<file path="src/rtl/reg_file_param.sv">
// reg_file_param: 2-read/2-write register file with busy scoreboard; define REGFILE_BYPASS_EN for same-edge write-to-read bypass
module reg_file_param #(
  parameter int DATA_W   = 18,
  parameter int ADDR_W   = 4,
  parameter int ZERO_REG = 0
) (
  input  logic                    Clk,
  input  logic                    Rst_n,
  input  logic                    ReadEnable1,
  input  logic                    ReadEnable2,
  input  logic [ADDR_W-1:0]       ReadRegister1,
  input  logic [ADDR_W-1:0]       ReadRegister2,
  output logic [DATA_W-1:0]       ReadData1,
  output logic [DATA_W-1:0]       ReadData2,
  output logic                    ReadValid1,
  output logic                    ReadValid2,
  input  logic                    RegWrite0,
  input  logic                    RegWrite1,
  input  logic [ADDR_W-1:0]       WriteRegister0,
  input  logic [ADDR_W-1:0]       WriteRegister1,
  input  logic [DATA_W-1:0]       WriteData0,
  input  logic [DATA_W-1:0]       WriteData1,
  input  logic                    Reserve,
  input  logic [ADDR_W-1:0]       ReserveRegister,
  output logic [(2**ADDR_W)-1:0]  Busy
);
  localparam int DEPTH = 2**ADDR_W;
  logic [DATA_W-1:0] regs_q [DEPTH];
  logic [DATA_W-1:0] regs_d [DEPTH];
  logic [DEPTH-1:0]  busy_q, busy_d;
  logic [DATA_W-1:0] rdata1_q, rdata1_d, rdata2_q, rdata2_d;
  logic              rvalid1_q, rvalid1_d, rvalid2_q, rvalid2_d;
  // Pipe 1 overrides pipe 0; a same-cycle reservation overrides the clearing write.
  always_comb begin
    for (int i = 0; i < DEPTH; i++) begin
      regs_d[i] = (ZERO_REG != 0 && i == 0) ? '0 :
                  (RegWrite1 && WriteRegister1 == ADDR_W'(i)) ? WriteData1 :
                  (RegWrite0 && WriteRegister0 == ADDR_W'(i)) ? WriteData0 : regs_q[i];
      busy_d[i] = (ZERO_REG != 0 && i == 0) ? 1'b0 :
                  (Reserve && ReserveRegister == ADDR_W'(i)) ? 1'b1 :
                  ((RegWrite0 && WriteRegister0 == ADDR_W'(i)) ||
                   (RegWrite1 && WriteRegister1 == ADDR_W'(i))) ? 1'b0 : busy_q[i];
    end
  end
  always_comb begin
`ifdef REGFILE_BYPASS_EN
    rdata1_d = ReadEnable1 ? regs_d[ReadRegister1] : rdata1_q;
    rdata2_d = ReadEnable2 ? regs_d[ReadRegister2] : rdata2_q;
`else
    rdata1_d = ReadEnable1 ? regs_q[ReadRegister1] : rdata1_q;
    rdata2_d = ReadEnable2 ? regs_q[ReadRegister2] : rdata2_q;
`endif
    rvalid1_d = ReadEnable1 ? ~busy_d[ReadRegister1] : rvalid1_q;
    rvalid2_d = ReadEnable2 ? ~busy_d[ReadRegister2] : rvalid2_q;
  end
  always_ff @(posedge Clk or negedge Rst_n) begin
    if (!Rst_n) begin
      for (int i = 0; i < DEPTH; i++) regs_q[i] <= '0;
      busy_q    <= '0;
      rdata1_q  <= '0;
      rdata2_q  <= '0;
      rvalid1_q <= 1'b0;
      rvalid2_q <= 1'b0;
    end else begin
      for (int i = 0; i < DEPTH; i++) regs_q[i] <= regs_d[i];
      busy_q    <= busy_d;
      rdata1_q  <= rdata1_d;
      rdata2_q  <= rdata2_d;
      rvalid1_q <= rvalid1_d;
      rvalid2_q <= rvalid2_d;
    end
  end
  assign ReadData1  = rdata1_q;
  assign ReadData2  = rdata2_q;
  assign ReadValid1 = rvalid1_q;
  assign ReadValid2 = rvalid2_q;
  assign Busy       = busy_q;
endmodule

</file>
<file path="config.mk">
export PLATFORM = asap7
export DESIGN_NAME = reg_file_param
export DESIGN_NICKNAME = d
export VERILOG_FILES = /design/src/rtl/reg_file_param.sv
export SDC_FILE = /design/constraint.sdc
export NUM_CORES = 1
export LEC_CHECK = 0
export BUFFER_PORTS_ARGS = -buffer_cell BUFx4_ASAP7_75t_R
export CAP_MARGIN = 25
export CORE_MARGIN = 3
export CORE_UTILIZATION = 50
export CORNER = TC
export DETAILED_ROUTE_END_ITERATION = 10
export GPL_TIMING_DRIVEN = 0
export HOLD_SLACK_MARGIN = 8.0
export PLACE_DENSITY_LB_ADDON = 0.15
export SYNTH_ARGS = -nofsm -noshare
export SYNTH_HDL_FRONTEND = slang
export SYNTH_SLANG_ARGS = --single-unit
export TNS_END_PERCENT = 50
</file>
<file path="constraint.sdc">
# times in ps, capacitances in fF
create_clock -name Clk -period 880 [get_ports Clk]
set_input_delay 132 -clock Clk [delete_from_list [all_inputs] [get_ports Clk]]
set_output_delay 132 -clock Clk [all_outputs]
set_load 1 [all_outputs]
</file>
==> impl_metrics.env, run 1 <==
export IMPL_outcome="finished, final reports clean"
export IMPL_fmax_ghz=2.79
export IMPL_cts_max_level=1
export IMPL_cts_sinks=342
export IMPL_cp_max_fo=10
export IMPL_end_kind="flop"
export IMPL_start_kind="input port"
export IMPL_clock_latency_ps=98
export IMPL_gp_congestion=0.680
export IMPL_worstReg2RegEnd="ReadData2[17]"
export IMPL_intPower_mw=1.15
export IMPL_fin_skew_ps=10.1
export IMPL_p_comb_frac=0.394
export IMPL_drc=0
export IMPL_criticalPathCategory="input port to flop"
export IMPL_rows=98
export IMPL_min_period_over_period=0.407
export IMPL_ff2ff_path_depth=6
export IMPL_layout_commonest_cell="OA211x2"
export IMPL_first_global_vias=27500
export IMPL_numCtsBuffers=22
export IMPL_synth_avg_cell_area_sq_um=0.124
export IMPL_ys_ff_latch=342
export IMPL_wl_m2_um=3800
export IMPL_most_common_layout_cells="OA211x2 (434), NAND2x1 (416), INVx1 (371), DFFASRHQNx1 (342), TIEHIx1 (342)"
export IMPL_rrSetupSlack_ps=613
export IMPL_yosys_warnings=1
export IMPL_top_layer="M6"
export IMPL_dr_pass1_iters=5
export IMPL_endpoint="ReadValid1"
export IMPL_clk_pin_slew_ps=16
export IMPL_nets=3437
export IMPL_cts_tree="done"
export IMPL_via_count=32700
export IMPL_track_usage=0.136
export IMPL_start_util=0.509
export IMPL_power_density_nw_per_um2=4280
export IMPL_gr_total_overflow=0
export IMPL_required_ps=953
export IMPL_setup_viol=0
export IMPL_slew_viol_final=0
export IMPL_drtIter0Drc=1223
export IMPL_period_needed_ps=358
export IMPL_wl_um=12900
export IMPL_clockBufferDepth=3
export IMPL_cts_resized=0
export IMPL_postCtsSetupBuffers=0
export IMPL_dieArea_sq_um=1080
export IMPL_routedWlPerCell_um=3.55
export IMPL_yosysSeqAreaShare=0.358
export IMPL_port_buffers=92
export IMPL_p_clk_frac=0.216
export IMPL_avgViaCountPerCell=8.99
export IMPL_grt_max_degree=97
export IMPL_rsz0062_at_grt="false"
export IMPL_syn_inst=2914
export IMPL_die_height_um=32.9
export IMPL_maxSlewHeadroom=0.264
export IMPL_seq_power_share=0.390
export IMPL_finalSetupTns_ps=0
export IMPL_die_w_um=32.9
export IMPL_cts_root_buf="BUFx8"
export IMPL_yosysUniqueCellTypes=31
export IMPL_synth_cell_area_sq_um=362
export IMPL_cp_arrival_ps=432
export IMPL_hold_path_class="input port to asynchronous set/reset pin"
export IMPL_swShare=0.338
export IMPL_post_dp_hpwl_um=10200
export IMPL_io_pins=117
export IMPL_p_leak_nw=272
export IMPL_final_layout_size_suffix_gt1_frac=0.379
export IMPL_m3WireLength_um=6100
export IMPL_timing_max_cap_violations=0
export IMPL_wl_m4_um=2310
export IMPL_switchingPower_mw=0.584
export IMPL_hold_buffers=0
export IMPL_num_antenna_cells=0
export IMPL_synthArstFlopShare=1.00
export IMPL_ant_nets=0
export IMPL_finalCoreUtilization=0.568
export IMPL_ir_worst_vdd_mv=3.33
export IMPL_hold_viol=0
export IMPL_layout_area_overhead_vs_synth_pct=11.6
export IMPL_tightest_slew_ps=236
export IMPL_synthFlopType="DFFASRHQNx1"
export IMPL_coreArea_sq_um=712
export IMPL_crit_start="ReadRegister1[1]"
export IMPL_grt_pass1_wl_um=17900
export IMPL_reg2reg_from="regs_q[89]"
## registers in the layout (all words and copies together), names as in the netlist
signal      count
ReadData1      18
ReadData2      18
regs_q        288
ReadValid2      1
ReadValid1      1
Busy           16
## power by group through the flow
| stage | sequential [mW] | clock (mW) | combinational (mW) |
|---|---|---|---|
| after floorplan | 0.661 | 0 | 0.550 |
| after global placement | 0.682 | 0 | 0.655 |
| after detailed placement | 0.680 | 0 | 0.667 |
| final | 0.676 | 0.374 | 0.681 |
| after CTS | 0.672 | 0.373 | 0.670 |
| after global routing | 0.680 | 0.389 | 0.703 |
## per-layer routing
layer | up-vias | GRT usage
M4 | 468 | 0.0556
M3 | 3783 | 0.275
M2 | 17700 | 0.289
M5 | 14 | 0.0431
M6 | 0 | 0
M7 | - | 0
M1 | 10700 | -
## synthesized netlist by cell type, types with 16 or more instances
master	n	area share
AO221x1	152	0.061
DFFASRHQNx1	342	0.36
INVx1	371	0.045
OR3x1	149	0.036
NAND2x1	416	0.10
AO21x1	81	0.020
OA211x2	434	0.14
AND3x1	53	0.013
NOR2x1	150	0.036
AND2x2	55	0.013
BUFx2	302	0.061
OA21x2	323	0.091
BUFx3	16	0.0039
## critical path: stages
cell and delay, ps:
BUFx2 20, BUFx2 38, BUFx2 56, INVx1 44, AND2x2 34, AOI22x1 15
AND4x1 41, OR3x1 22, OA22x2 22
## metrics by stage
step / total power, mW / hold WS, ps / area [sq um] / instances / setup slack [ps]
after global routing: 1.77 / 32.8 / 404 / 3636 / 532
after global placement: 1.34 / 72.4 / 394 / 3593 / 375
final: 1.73 / 35.9 / 404 / 3636 / 522
after CTS: 1.72 / 29.0 / 404 / 3636 / 539
after detailed placement: 1.35 / 72.1 / 395 / 3596 / 443
after floorplan: 1.21 / 69.4 / 377 / 3255 / 494
## how the worst min path moves through the flow
| stage | startpoint | end | slack, ps | cells past startpoint |
|---|---|---|---|---|
| 4_1_cts | Rst_n | regs_q[200] | 29 | 1 |
| 2_1_floorplan | Busy[12] | Busy[12] | 69 | 2 |
| 5_1_grt | Rst_n | regs_q[199] | 33 | 1 |
| 3_3_place_gp | ReadData2[7] | ReadData2[7] | 72 | 2 |
| 3_5_place_dp | ReadData1[4] | ReadData1[4] | 72 | 2 |
| 6_report | Rst_n | regs_q[200] | 36 | 1 |
## final cells by class
class                   instances  area, sq um
fillers                      3806          307
clock inverters                12         1.34
clock buffers                  28         7.77
flip-flops and latches        342          130
multi-input cells            1875          192
repair buffers                 95         10.8
tie cells                     342         15.0
inverters                     375         16.5
plain buffers                 321         23.9
well taps                     246         7.17
## cells by family (layout without fill, tap and decap cells)
group / after synthesis / after routing / synth area share
simple gates: 855 / 855 / 0.208
buf+inv: 696 / 831 / 0.111
compound gates: 1020 / 1020 / 0.323
flops: 342 / 342 / 0.358
other cells: 1 / 342 / 0.000121
Power figures use the tool's default switching activity.
==> run 2: changes to the inputs <==
Settings changed: ABC_AREA set to 1.
Clock period 880 ps to 370 ps, I/O delays scaled along.
==> impl_metrics.env, run 2 <==
export IMPL_outcome="finished with violations"
export IMPL_violations="slew limit"
export IMPL_setup_slack_ps=45.8
export IMPL_die_height_um=32.2
export IMPL_track_usage=0.168
export IMPL_grt_pass1_wl_um=20300
export IMPL_setup_viol=0
export IMPL_rows=96
export IMPL_switchingPower_mw=1.37
export IMPL_nets=3336
export IMPL_hold_viol=0
export IMPL_worstReg2RegEnd="ReadData1[10]"
export IMPL_routedWlPerCell_um=4.35
export IMPL_synthArstFlopShare=1.00
export IMPL_cts_resized=0
export IMPL_port_buffers=95
export IMPL_grt_max_degree=115
export IMPL_timing_max_cap_violations=0
export IMPL_power_density_nw_per_um2=9390
export IMPL_maxSlewHeadroom=-0.165
export IMPL_synth_most_common_cell="AO21x1"
export IMPL_p_clk_frac=0.248
export IMPL_synth_area_leader_cell="DFFASRHQNx1"
export IMPL_dp_cells=3459
export IMPL_ant_nets=0
export IMPL_syn_inst=2779
export IMPL_most_common_layout_cells="AO21x1 (1067), DFFASRHQNx1 (342), TIEHIx1 (342), INVx1 (300), BUFx2 (248)"
export IMPL_rsz0062_at_grt="false"
export IMPL_ir_worst_vdd_mv=4.82
export IMPL_grtUsagem4=0.121
export IMPL_period_needed_ps=324
export IMPL_gr_total_overflow=0
export IMPL_top_usage_layer="M2"
export IMPL_finalSetupTns_ps=0
export IMPL_largest_reg_flops=288
export IMPL_nFillCells=3899
export IMPL_fmax_ghz=3.08
export IMPL_slew_viol_final=52
export IMPL_start_kind="input port"
export IMPL_tightest_slew_ps=373
export IMPL_p_comb_frac=0.304
export IMPL_start_util=0.506
export IMPL_final_layout_size_suffix_gt1_frac=0.158
export IMPL_cts_root_buf="BUFx8"
export IMPL_num_antenna_cells=0
export IMPL_ys_ff_latch=342
export IMPL_synth_top_area_frac=0.378
export IMPL_dieArea_sq_um=1040
export IMPL_grt_util_m3=0.316
export IMPL_min_from="WriteData1[17]"
export IMPL_wl_um=15300
export IMPL_coreArea_sq_um=677
export IMPL_fin_skew_ps=10.7
export IMPL_synthFlopType="DFFASRHQNx1"
export IMPL_io_pins=117
export IMPL_end_kind="flop"
export IMPL_gp_congestion=0.731
export IMPL_postCtsSetupBuffers=0
export IMPL_required_ps=439
export IMPL_cts_max_level=1
export IMPL_top_register="regs_q"
export IMPL_synth_common_cells="AO21x1 (1067), DFFASRHQNx1 (342), INVx1 (300), BUFx2 (215), OAI21x1 (187)"
export IMPL_ff2ff_path_depth=7
export IMPL_hold_path_class="input port to flop"
export IMPL_m2_usage=0.327
export IMPL_hold_path_end="regs_q[161]"
export IMPL_finalCoreUtilization=0.572
export IMPL_synthTopCellsByArea="DFFASRHQNx1 (38%), AO21x1 (27%), OAI21x1 (6.4%), BUFx2 (4.6%), INVx1 (3.8%)"
export IMPL_cts_tree="done"
export IMPL_yosysSeqAreaShare=0.378
export IMPL_clock_latency_ps=101
export IMPL_drtIter0Drc=1271
export IMPL_dr_pass1_iters=5
export IMPL_hold_buffers=32
export IMPL_layoutNonFillerInstCount=3529
export IMPL_cp_max_fo=10
export IMPL_cts_sinks=342
export IMPL_min_period_over_period=0.876
export IMPL_synth_cell_area_sq_um=343
export IMPL_drc=0
export IMPL_criticalPathCategory="input port to flop"
export IMPL_layout_area_overhead_vs_synth_pct=12.9
export IMPL_seq_power_share=0.449
export IMPL_reg2reg_from="regs_q[64]"
export IMPL_cp_arrival_ps=393
export IMPL_clockBufferDepth=3
export IMPL_numCtsBuffers=21
export IMPL_yosys_warnings=1
export IMPL_rrSetupSlack_ps=104
export IMPL_intPower_mw=2.26
export IMPL_p_leak_nw=273
export IMPL_swShare=0.378
export IMPL_holdPathStages=3
export IMPL_layout_commonest_cell="AO21x1"
export IMPL_yosysUniqueCellTypes=33
export IMPL_post_dp_hpwl_um=11700
export IMPL_dpl_worst_slack_ps=-34.9
export IMPL_first_global_vias=27500
export IMPL_die_w_um=32.2
export IMPL_via_count=33400
export IMPL_clk_pin_slew_ps=21
export IMPL_synth_avg_cell_area_sq_um=0.123
export IMPL_avgViaCountPerCell=9.47
-- run 2: worst max path at each step --
stage / startpoint / end / cells past startpoint
3_5_place_dp: WriteRegister1[2] / regs_q[230] / 9
6_report: WriteRegister1[2] / regs_q[230] / 9
4_1_cts: WriteRegister1[2] / regs_q[230] / 9
2_1_floorplan: WriteRegister1[2] / regs_q[228] / 8
3_3_place_gp: Rst_n / Busy[0] / 1
5_1_grt: WriteRegister1[2] / regs_q[230] / 9
-- run 2: logic make-up (layout without fill, tap and decap cells) --
logic type             after synthesis  after routing  share of synthesized area
flip-flops                         342            342                      0.378
other                                1            342                   0.000128
buffers and inverters              580            748                      0.100
AND/OR/NAND/NOR                    367            367                     0.0994
AO/OA/AOI/OAI                     1489           1489                      0.422
-- run 2: power groups by stage --
stage | Combinational [mW] | Clock [mW] | Sequential [mW]
final | 1.10 | 0.900 | 1.63
after global routing | 1.13 | 0.920 | 1.63
after CTS | 1.07 | 0.887 | 1.61
after detailed placement | 1.07 | 0 | 1.63
after global placement | 1.05 | 0 | 1.63
after floorplan | 0.805 | 0 | 1.51
-- run 2: final cells by class --
| cell class | instances | area (sq um) | share of cell area |
|---|---|---|---|
| multi-input combinational | 1856 | 179 | 0.462 |
| sequential | 342 | 130 | 0.335 |
| buffer | 254 | 19.6 | 0.0506 |
| tie | 342 | 15.0 | 0.0386 |
| inverter | 326 | 14.7 | 0.0380 |
| timing repair buffer | 130 | 13.4 | 0.0347 |
| clock buffer | 30 | 7.89 | 0.0204 |
| tap | 241 | 7.03 | 0.0182 |
| clock inverter | 8 | 0.948 | 0.00245 |
-- run 2: layer usage --
layer  up-vias  share of wire  routed length [um]
M5          91          0.067                1030
M3        4580           0.44                6710
M1       10400              -                   -
M7           -        0.00091                  14
M4         837           0.23                3470
M6          10         0.0089                 136
M2       17500           0.26                3980
-- run 2: stage by stage --
step / total power [mW] / hold WS [ps] / cell area [sq um]
global route: 3.68 / 8.19 / 387
floorplan: 2.31 / 34.3 / 358
CTS: 3.57 / 8.03 / 387
global placement: 2.68 / 56.8 / 375
detailed placement: 2.69 / 57.2 / 376
finish: 3.63 / 10.0 / 387
-- run 2: worst max-delay path, cell delays in order --
cell	delay, ps
BUFx4	27
NOR2x1	33
INVx1	31
NOR2x1	68
INVx2	47
BUFx2	54
AO21x1	31
AO21x1	25
OAI21x1	9
==> run 3: changes to the inputs <==
Settings changed: CORE_MARGIN 3 to 1.2, CORE_UTILIZATION 50 to 35.
==> impl_metrics.env, run 3 (same netlist as run 2, synthesis figures left out) <==
export IMPL_outcome="finished, final reports clean"
export IMPL_min_from="ReadEnable1"
export IMPL_num_antenna_cells=0
export IMPL_layout_area_overhead_vs_synth_pct=13.9
export IMPL_fmax_ghz=3.29
export IMPL_crit_start="WriteRegister0[2]"
export IMPL_post_dp_hpwl_um=12800
export IMPL_dieArea_sq_um=1140
export IMPL_fin_skew_ps=12.0
export IMPL_port_buffers=95
export IMPL_power_density_nw_per_um2=9570
export IMPL_via_count=33500
export IMPL_stdcell_area_sq_um=391
export IMPL_rsz0062_at_grt="false"
export IMPL_die_w_um=33.7
export IMPL_cts_sinks=342
export IMPL_avgViaCountPerCell=9.32
export IMPL_finalCoreUtilization=0.403
export IMPL_timing_max_cap_violations=0
export IMPL_end_kind="flop"
export IMPL_numCtsBuffers=23
export IMPL_layout_commonest_cell="AO21x1"
export IMPL_finalSetupTns_ps=0
export IMPL_clock_latency_ps=104
export IMPL_postCtsSetupBuffers=0
export IMPL_period_needed_ps=304
export IMPL_most_common_layout_cells="AO21x1 (1067), DFFASRHQNx1 (342), TIEHIx1 (342), INVx1 (300), BUFx2 (259)"
export IMPL_required_ps=443
export IMPL_routedWlPerCell_um=4.68
export IMPL_clk_pin_slew_ps=19
export IMPL_final_layout_size_suffix_gt1_frac=0.162
export IMPL_drtIter0Drc=1174
export IMPL_reg2reg_from="regs_q[58]"
export IMPL_p_leak_nw=275
export IMPL_nFillCells=5055
export IMPL_setup_viol=0
export IMPL_cts_root_buf="BUFx8"
export IMPL_slew_viol_final=0
export IMPL_cts_resized=0
export IMPL_cts_max_level=1
export IMPL_m2_usage=0.367
export IMPL_dpl_cell_area_sq_um=377
export IMPL_cp_arrival_ps=377
export IMPL_coreArea_sq_um=969
export IMPL_wl_um=16800
export IMPL_maxSlewHeadroom=0.225
export IMPL_rows=115
export IMPL_hold_viol=0
export IMPL_die_height_um=33.7
export IMPL_dr_pass1_iters=5
export IMPL_start_kind="input port"
export IMPL_gr_total_overflow=0
export IMPL_grt_max_degree=101
export IMPL_cts_tree="done"
export IMPL_grtUsagem4=0.0881
export IMPL_grt_util_m3=0.314
export IMPL_track_usage=0.168
export IMPL_start_util=0.354
export IMPL_io_pins=117
export IMPL_gp_congestion=0.762
export IMPL_nets=3349
export IMPL_ir_worst_vdd_mv=4.12
export IMPL_clockBufferDepth=3
export IMPL_first_global_vias=26600
export IMPL_holdWs_ps=10.7
export IMPL_min_period_over_period=0.820
export IMPL_largest_reg_flops=288
export IMPL_criticalPathCategory="input port to flop"
export IMPL_tightest_slew_ps=248
export IMPL_drc=0
export IMPL_fin_total_pwr_mw=3.74
export IMPL_top_usage_layer="M2"
export IMPL_grt_pass1_wl_um=21700
export IMPL_hold_path_class="input port to flop"
export IMPL_cp_max_fo=10
export IMPL_top_register="regs_q"
export IMPL_ant_nets=0
run 3: worst max-delay path, stage by stage:
cell and delay, ps:
BUFx4 25, INVx1 11, NOR2x1 20, INVx1 27, NOR2x1 42, NOR2x1 52, BUFx3 42, BUFx3 32
AO21x1 26, AO21x1 25, OAI21x1 9
run 3: through the flow:
stage               setup slack, ps  instances
detailed placement            -24.0       3506
global placement              -68.2       3503
finish                         66.5       3591
global route                   70.9       3591
floorplan                      83.9       3120
CTS                            83.7       3591
run 3: report_power, final:
group / leakage (nW) / switching, mW / internal (mW)
combinational: 201 / 0.627 / 0.509
sequential: 58.9 / 0.343 / 1.29
clock: 14.8 / 0.457 / 0.508
total: 275 / 1.43 / 2.31
run 3: per-layer routing:
layer,vias to the layer above,wire [um]
M3,3961,7430
M1,10400,-
M7,-,37
M4,546,2880
M6,11,43
M2,18500,5440
M5,42,977
run 3: final timing paths:
check	endpoint	slack [ps]	depth (start not counted)
max in group asynchronous	regs_q[115]	245	5
hold reg to reg	ReadData1[10]	56	1
setup / recovery	regs_q[209]	66	11
min in group asynchronous	regs_q[226]	26	5
setup reg to reg	ReadData2[4]	99	7
hold / removal	ReadData1[4]	11	3
run 3: timing repair:
action	4_1_cts	5_1_grt
hold endpoints to repair	130	0
endpoints found under the setup margin	0	0
hold buffers	43	0
run 3: layout make-up:
cell class | count | area, sq um | area share
timing repair buffer | 141 | 14.2 | 0.0365
clock inverter | 9 | 1.43 | 0.00366
clock buffer | 33 | 8.68 | 0.0222
tap | 288 | 8.40 | 0.0215
inverter | 326 | 14.7 | 0.0377
buffer | 254 | 19.6 | 0.0502
tie | 342 | 15.0 | 0.0383
multi-input combinational | 1856 | 179 | 0.458
sequential | 342 | 130 | 0.332
